$ cat src/rtl/prog_loader.sv
// ============================================================================
// prog_loader
// ----------------------------------------------------------------------------
// Boot-time program loader that sits directly upstream of the CPU core.
// It takes a framed byte stream from a byte-wide serial receiver, writes the
// payload into instruction/data RAM starting at address 0, and holds the core
// in reset until a frame passes its checksum.
//
// Frame format: SYNC_BYTE, LEN, LEN data bytes, CSUM
//   LEN  : payload length; 0 encodes 2^ADDR_W bytes
//   CSUM : 8-bit modulo-256 sum of the data bytes
//
// Ports:
//   clk          in   system clock, rising edge
//   rst          in   asynchronous active-high reset
//   rx_valid     in   receiver byte available
//   rx_data      in   received byte
//   rx_ready     out  loader accepts byte (transfer on rx_valid && rx_ready)
//   ram_write_en out  single-cycle RAM write strobe per data byte
//   ram_addr     out  RAM write address (holds when not strobing)
//   ram_data     out  RAM write data (holds when not strobing)
//   cpu_rst      out  core reset, active-high, low only once the load passed
//   done         out  load succeeded, core running
//   error        out  last frame failed (bad checksum or inter-byte timeout)
// ============================================================================
module prog_loader #(
    parameter int          ADDR_W    = 8,
    parameter logic [7:0]  SYNC_BYTE = 8'hA5,
    parameter int          TIMEOUT   = 50000,
    parameter int          TIMEOUT_W = 16
) (
    input  logic              clk,
    input  logic              rst,
    input  logic              rx_valid,
    input  logic [7:0]        rx_data,
    output logic              rx_ready,
    output logic              ram_write_en,
    output logic [ADDR_W-1:0] ram_addr,
    output logic [7:0]        ram_data,
    output logic              cpu_rst,
    output logic              done,
    output logic              error
);

    typedef enum logic [2:0] {
        S_IDLE,
        S_LEN,
        S_DATA,
        S_CSUM,
        S_RUN,
        S_ERR
    } state_t;

    // Timeout fires on the edge where the counter would reach TIMEOUT.
    localparam logic [TIMEOUT_W-1:0] TMO_LAST = TIMEOUT_W'(TIMEOUT - 1);

    state_t              state_q, state_d;
    logic [ADDR_W:0]     cnt_q, cnt_d;
    logic [ADDR_W:0]     len_q, len_d;
    logic [7:0]          sum_q, sum_d;
    logic [TIMEOUT_W-1:0] tmo_q, tmo_d;

    logic                ram_write_en_q, ram_write_en_d;
    logic [ADDR_W-1:0]   ram_addr_q, ram_addr_d;
    logic [7:0]          ram_data_q, ram_data_d;
    logic                cpu_rst_q, cpu_rst_d;
    logic                done_q, done_d;
    logic                error_q, error_d;

    logic                accept;
    logic                in_frame;
    logic [ADDR_W-1:0]   len_field;
    logic [ADDR_W:0]     cnt_inc;

    assign rx_ready  = (state_q != S_RUN);
    assign accept    = rx_valid && rx_ready;
    assign in_frame  = (state_q == S_LEN) || (state_q == S_DATA) || (state_q == S_CSUM);
    assign len_field = ADDR_W'(rx_data);
    assign cnt_inc   = cnt_q + 1'b1;

    always_comb begin
        state_d        = state_q;
        cnt_d          = cnt_q;
        len_d          = len_q;
        sum_d          = sum_q;
        tmo_d          = '0;
        ram_write_en_d = 1'b0;
        ram_addr_d     = ram_addr_q;
        ram_data_d     = ram_data_q;

        unique case (state_q)
            S_IDLE: begin
                if (accept && rx_data == SYNC_BYTE) begin
                    state_d = S_LEN;
                end
            end

            S_LEN: begin
                if (accept) begin
                    // Zero length field sets the extra MSB, i.e. 2^ADDR_W bytes.
                    len_d   = {(len_field == '0), len_field};
                    cnt_d   = '0;
                    sum_d   = '0;
                    state_d = S_DATA;
                end
            end

            S_DATA: begin
                if (accept) begin
                    ram_write_en_d = 1'b1;
                    ram_addr_d     = cnt_q[ADDR_W-1:0];
                    ram_data_d     = rx_data;
                    sum_d          = sum_q + rx_data;
                    cnt_d          = cnt_inc;
                    if (cnt_inc == len_q) begin
                        state_d = S_CSUM;
                    end
                end
            end

            S_CSUM: begin
                // sum_q already includes the last data byte, since that byte
                // was registered on an earlier edge than this one.
                if (accept) begin
                    state_d = (rx_data == sum_q) ? S_RUN : S_ERR;
                end
            end

            S_RUN: begin
                state_d = S_RUN;
            end

            S_ERR: begin
                if (accept && rx_data == SYNC_BYTE) begin
                    state_d = S_LEN;
                end
            end

            default: begin
                state_d = S_IDLE;
            end
        endcase

        // Inter-byte timeout inside a frame; an accepted byte always wins.
        if (in_frame && !accept) begin
            if (tmo_q == TMO_LAST) begin
                state_d = S_ERR;
                tmo_d   = '0;
            end else begin
                tmo_d   = tmo_q + 1'b1;
            end
        end

        // Status outputs are registered images of the next state.
        cpu_rst_d = (state_d != S_RUN);
        done_d    = (state_d == S_RUN);
        error_d   = (state_d == S_ERR);
    end

    always_ff @(posedge clk or posedge rst) begin
        if (rst) begin
            state_q        <= S_IDLE;
            cnt_q          <= '0;
            len_q          <= '0;
            sum_q          <= '0;
            tmo_q          <= '0;
            ram_write_en_q <= 1'b0;
            ram_addr_q     <= '0;
            ram_data_q     <= '0;
            cpu_rst_q      <= 1'b1;
            done_q         <= 1'b0;
            error_q        <= 1'b0;
        end else begin
            state_q        <= state_d;
            cnt_q          <= cnt_d;
            len_q          <= len_d;
            sum_q          <= sum_d;
            tmo_q          <= tmo_d;
            ram_write_en_q <= ram_write_en_d;
            ram_addr_q     <= ram_addr_d;
            ram_data_q     <= ram_data_d;
            cpu_rst_q      <= cpu_rst_d;
            done_q         <= done_d;
            error_q        <= error_d;
        end
    end

    assign ram_write_en = ram_write_en_q;
    assign ram_addr     = ram_addr_q;
    assign ram_data     = ram_data_q;
    assign cpu_rst      = cpu_rst_q;
    assign done         = done_q;
    assign error        = error_q;

endmodule

$ cat config.mk
export PLATFORM = ihp-sg13g2
export DESIGN_NAME = prog_loader
export DESIGN_NICKNAME = d
export VERILOG_FILES = /design/src/rtl/prog_loader.sv
export SDC_FILE = /design/constraint.sdc
export NUM_CORES = 1
export LEC_CHECK = 0
export ABC_AREA = 1
export BUFFER_PORTS_ARGS = -buffer_cell sg13g2_buf_1
export CORE_MARGIN = 25
export CORE_UTILIZATION = 35
export DETAILED_ROUTE_END_ITERATION = 8
export PLACE_DENSITY_LB_ADDON = 0.12
export SLEW_MARGIN = 30
export SYNTH_ARGS = -nofsm -noshare
export SYNTH_HDL_FRONTEND = slang
export SYNTH_SLANG_ARGS = --single-unit
$ cat constraint.sdc
create_clock -name clk -period 1.38 [get_ports clk]
set_input_delay 0.138 -clock clk [delete_from_list [all_inputs] [get_ports clk]]
set_output_delay 0.138 -clock clk [all_outputs]
set_load 0.01 [all_outputs]
=== Word-level counts from Yosys, hierarchy flattened ===
Cells that the tools add are included.
W data, S select, Z words.

* Input port bits: 11
* Register bits after elaboration: 65
* Output and inout port bits: 21
* Word-level logic and storage cells: 61

* Equal/unequal tests: 15
* Multiplexer cells: 19
* Add/sub/neg operators: 3
* Reduce and logical (&&, ||, !) cells: 13

{| class="wikitable"
|+ Operators with widths
! kind !! number
|-
| $mux W16 || 2
|-
| $mux W3 || 7
|-
| $mux W9 || 2
|-
| $pmux W9 S2 || 1
|-
| $add A16 B1 Y16 const B || 1
|-
| $eq A16 B16 Y1 const B || 1
|-
| $mux W8 || 2
|-
| $pmux W8 S2 || 1
|-
| $pmux W3 S5 || 1
|-
| $eq A3 B3 Y1 const B || 4
|-
| $add A9 B1 Y9 const B || 1
|-
| $eq A9 B9 Y1 || 1
|-
| $add A8 B8 Y8 || 1
|-
| $eq A8 B8 Y1 || 1
|-
| $eq A8 B8 Y1 const B || 1
|-
| $logic_not A8 Y1 || 1
|-
| $eq A3 B2 Y1 const B || 2
|-
| $ne A3 B3 Y1 const B || 2
|-
| $ne A2 B2 Y1 const B || 2
|-
| $reduce_and A2 Y1 || 2
|-
| $eq A3 B1 Y1 const B || 1
|-
| $logic_and A1 B1 Y1 || 3
|-
| $logic_not A3 Y1 || 1
|-
| $mux W1 || 3
|-
| other kinds (5) || 6
|}

=== Depth between registers and ports, before layout ===
* Depth after elaboration: 8
* Depth in mapped cells: 15
* Depth with buffers taken out: 15

=== Least setup slack after synthesis ===
OpenSTA, ideal clock, no wires.

* Path kind: reg2reg
* Start point: register tmo_q[0]
* End point: register tmo_q[15]
* Data arrival time: 1.231 ns
* Library setup time: 0.119 ns
* Path buffers: 0
* Stages on the path, launching flop included: 16
* Period minus slack after synthesis: 1.350 ns
* Data required time: 1.261 ns
* Path slack: 0.030 ns
* Cells stage by stage: dfrbpq_1 > nand2_2 > nor2b_2 > nand2_2 > nor2b_2 > nand2_2 > nor2b_2 > nand2_2 > nor2_2 > nand2_2 > nor2b_2 > nand2_2 > nor3_2 > and2_1 > nor2_2 > nor2_2

* Cells in the longest elaborated chain, start to end: 3
* Elaborated cells between the ends (all ways): 4
* Those cells by class: 1 x add/sub; 1 x eq/ne; 2 x mux

{| class="wikitable"
|+ Ends and longest elaborated chain
! what !! line !! source
|-
| start, declared || 61 || <nowiki>logic [TIMEOUT_W-1:0] tmo_q, tmo_d;</nowiki>
|-
| start signal, assigned || 178 || <nowiki>tmo_q <= tmo_d;</nowiki>
|-
| $add A16 B1 Y16 or $eq A16 B16 Y1 (tied branches) || 150, 146 ||
|-
| $mux W16 (*) || 146 || <nowiki>if (tmo_q == TMO_LAST) begin</nowiki>
|-
| $mux W16 (*) || 145 || <nowiki>if (in_frame && !accept) begin</nowiki>
|-
| via tmo_d[15] || 61 ||
|}

The timed path passes the listed nets; every way through them passes the cells marked *.
A chain may end at the register's enable or synchronous reset.

=== Final worst setup path ===
* Start point: register tmo_q[0]
* End point: register tmo_q[13]

Same word-level chain as after synthesis.

==> results.toml <==
[routing]
ant_nets = 0
vias = 2572
wirelength_mm = 10.20
remaining_drc_errors = 0
viasPerCell = 5.579
drtPass1Iterations = 4
post_drt_wl_per_cell_microns = 22.12
drt_iter0_drc = 101

[synth]
syn_avg_cell_area_sq_um = 16.46
yosys.area.top_type_share_pct = 56.72
synth.area.top_cells = "dfrbpq_1, nand2_1, o21ai_1"
yosys.area.top_type = "dfrbpq_1"
yosysSeqAreaShare_pct = 56.72
synthCells = 341
yosysWarnings = 1
ys_ff_latch = 65
synthDistinctLibCells = 25
synthFlopType = "dfrbpq_1"
synth_nets = 352
syn-cell-area_sq_um = 5614

[cells_and_area]
utilization_pct = 43.33
finalNetCount = 459
final_cell_mix = "buf_1, dfrbpq_1, nand2_1"
n_antenna_cell = 0
drive_gt1_share_pct = 11.93
area_growth_pct = 21.07
layout_commonest_cell = "buf_1"

[timing]
hold_viol_final = 0
finalSetupTns_ps = -50.23
drv_fanout = 1
skew_ps = 8.142
rsz0062_at_grt = "true"
layout_setup_ws_ps = -20.65
max_freq_ghz = 0.7140
fin_crit_sh_pct = 101.5
whs_ps = 49.23
period_minus_slack_ps = 1401
slew_viol_final = 0
setup_viol = 3
worstMarginPinSlew_ps = 249.6
slew_headroom_pct = 90.05

[power]
p_switching_mw = 1.436
vdd_drop_max_uv = 11970
power.density_nw_per_um2 = 878.2
intPower_mw = 4.533
p_sw_share_pct = 24.05
power_frac_seq_pct = 56.0
p_leak_nw = 579.5
combPwrFrac_pct = 19.2
clkPwrFrac_pct = 24.8

[floorplan]
n_tap_cell = 0
start_util_pct = 35.79
pin_count = 32
fp-row-count = 33
die_area_sq_um = 31200
chipWidth_microns = 176.6
coreArea_sq_um = 15690
die_h_microns = 176.6

[global_route]
grt_first_pass_wirelength_mm = 16.57
track_usage_pct = 4.691
grt_max_degree = 17
grt_most_used_layer = "Metal2"
overflow = 0
gr-usage-metal4_pct = 0
antenna_found_initial = 0
use_metal3_pct = 7.977
grt_pass1_vias = 2733
gr-usage-metal2_pct = 11.11

[worst_setup_path]
critPathKind = "reg -> reg"
crit_top_cell = "nand2_2"
worstPathCellList = "nand2_2 > nor2b_2 > nand2_2 > nor2b_2 > nand2_2 > nor2b_2 > nand2_2 > nor2_2 > nand2_2 > nor2b_2 > nand2_2 > buf_1 > buf_2 > nor2_1 > nor2_1 > nor3_1"
max_stage_delay_ps = 190
startpoint_type = "register"
critPathBufInv = 2
cp_max_fo = 3
cp.arrival_ps = 1600
r2r_slack_ps = -20
slowest_stage = "dfrbpq_2"
cp-end-kind = "register"
cp_num_cells = 16
critPathRequiredTime_ps = 1580
rr_worst_depth = 16
crit_family = "simple AND/OR/NAND/NOR gates"

[status]
outcome = "finished with violations"
violations = "max-fanout violations, negative setup slack"

[cts]
cts_tree = "built"
insertion_delay_ps = 330
cts_made_buffers = 17
htree_num_levels = 4
cts_root_buf = "buf_4"
cts.hold.buffers_added = 0
cts_buffer_depth = 2
clk_pin_slew_ps = 30
cts_sinks = 65

[min_path]
min_path_type = "in -> async"

[placement]
gp_congestion = 0.4746
io_buffers = 31
dp_hpwl_mm = 7.652

[run]
timing.max_cap.violations = 0
==> cells in the mapped netlist, types with 2 or more instances <==
master    instances
o21ai_1          35
nor2_1           33
a21o_1            3
nand2_1          64
nor2b_1           3
nor4_1            5
xnor2_1          11
buf_1             8
nor2b_2           4
nand3_1          10
nor2_2            3
dfrbpq_1         65
xor2_1           11
nand2b_1          2
nand2_2           6
a21oi_1           7
nand4_1           6
inv_1            35
mux2_1            5
nor3_1           20
==> repair_timing <==
item,in CTS,in global routing
pin swaps,2,13
endpoints found under the setup margin,4,14
setup buffers,11,12
gates resized for setup,6,12
==> worst paths after layout <==
| path | startpoint | to |
|---|---|---|
| setup reg to reg | tmo_q[0] | tmo_q[13] |
| hold reg to reg | ram_addr[3] | ram_addr[3] |
| setup / recovery | tmo_q[0] | tmo_q[13] |
| max in group asynchronous | rst | done |
| hold / removal | rst | ram_addr[5] |
| min in group clk | rx_data[0] | ram_data[0] |
==> per-stage QoR <==
step | setup slack [ps] | instances | instance area (sq um) | power, mW
5_1_grt | -181.2 | 461 | 6797 | 6.307
2_1_floorplan | 30.30 | 341 | 5616 | 4.075
3_5_place_dp | -34.62 | 410 | 6124 | 4.501
4_1_cts | -1.430 | 452 | 6693 | 6.016
6_report | -20.65 | 461 | 6797 | 5.969
3_3_place_gp | -47.37 | 410 | 6124 | 4.489
==> cells by family after synthesis <==
family | after synthesis | share of synthesized area (%)
xor+xnor | 22 | 5.688
simple gates | 160 | 23.89
flops | 65 | 56.72
compound gates | 46 | 7.659
mux | 5 | 1.616
buf+inv | 43 | 4.428
==> registers in the layout, summed over array words and instances, names as in the netlist <==
signal,count
error,1
done,1
sum_q,8
ram_addr,8
state_q,3
cpu_rst,1
ram_data,8
cnt_q,9
tmo_q,16
ram_write_en,1
len_q,9
==> power groups by stage <==
stage                     sequential (mW)  clock [mW]  combinational (mW)
after floorplan                      3.37           0               0.704
after global placement               3.36           0                1.13
after detailed placement             3.37           0                1.13
after CTS                            3.34        1.52                1.15
after global routing                 3.38        1.60                1.32
final                                3.34        1.48                1.15
==> routing by layer <==
layer / vias up / share of wire (%) / routed length, microns
Metal5: - / 0 / 0
Metal4: 0 / 0.33 / 34
Metal3: 14 / 47 / 4749
Metal2: 1166 / 53 / 5415
Metal1: 1392 / - / -
==> layout make-up <==
class	instances	area, sq um
clock buffers	17	391.9
multi-input cells	233	2221
flip-flops and latches	65	3190
inverters	35	194.1
fillers	1001	8891
clock inverters	15	81.65
repair buffers	96	718.5
(Power assumes the default switching activity.)
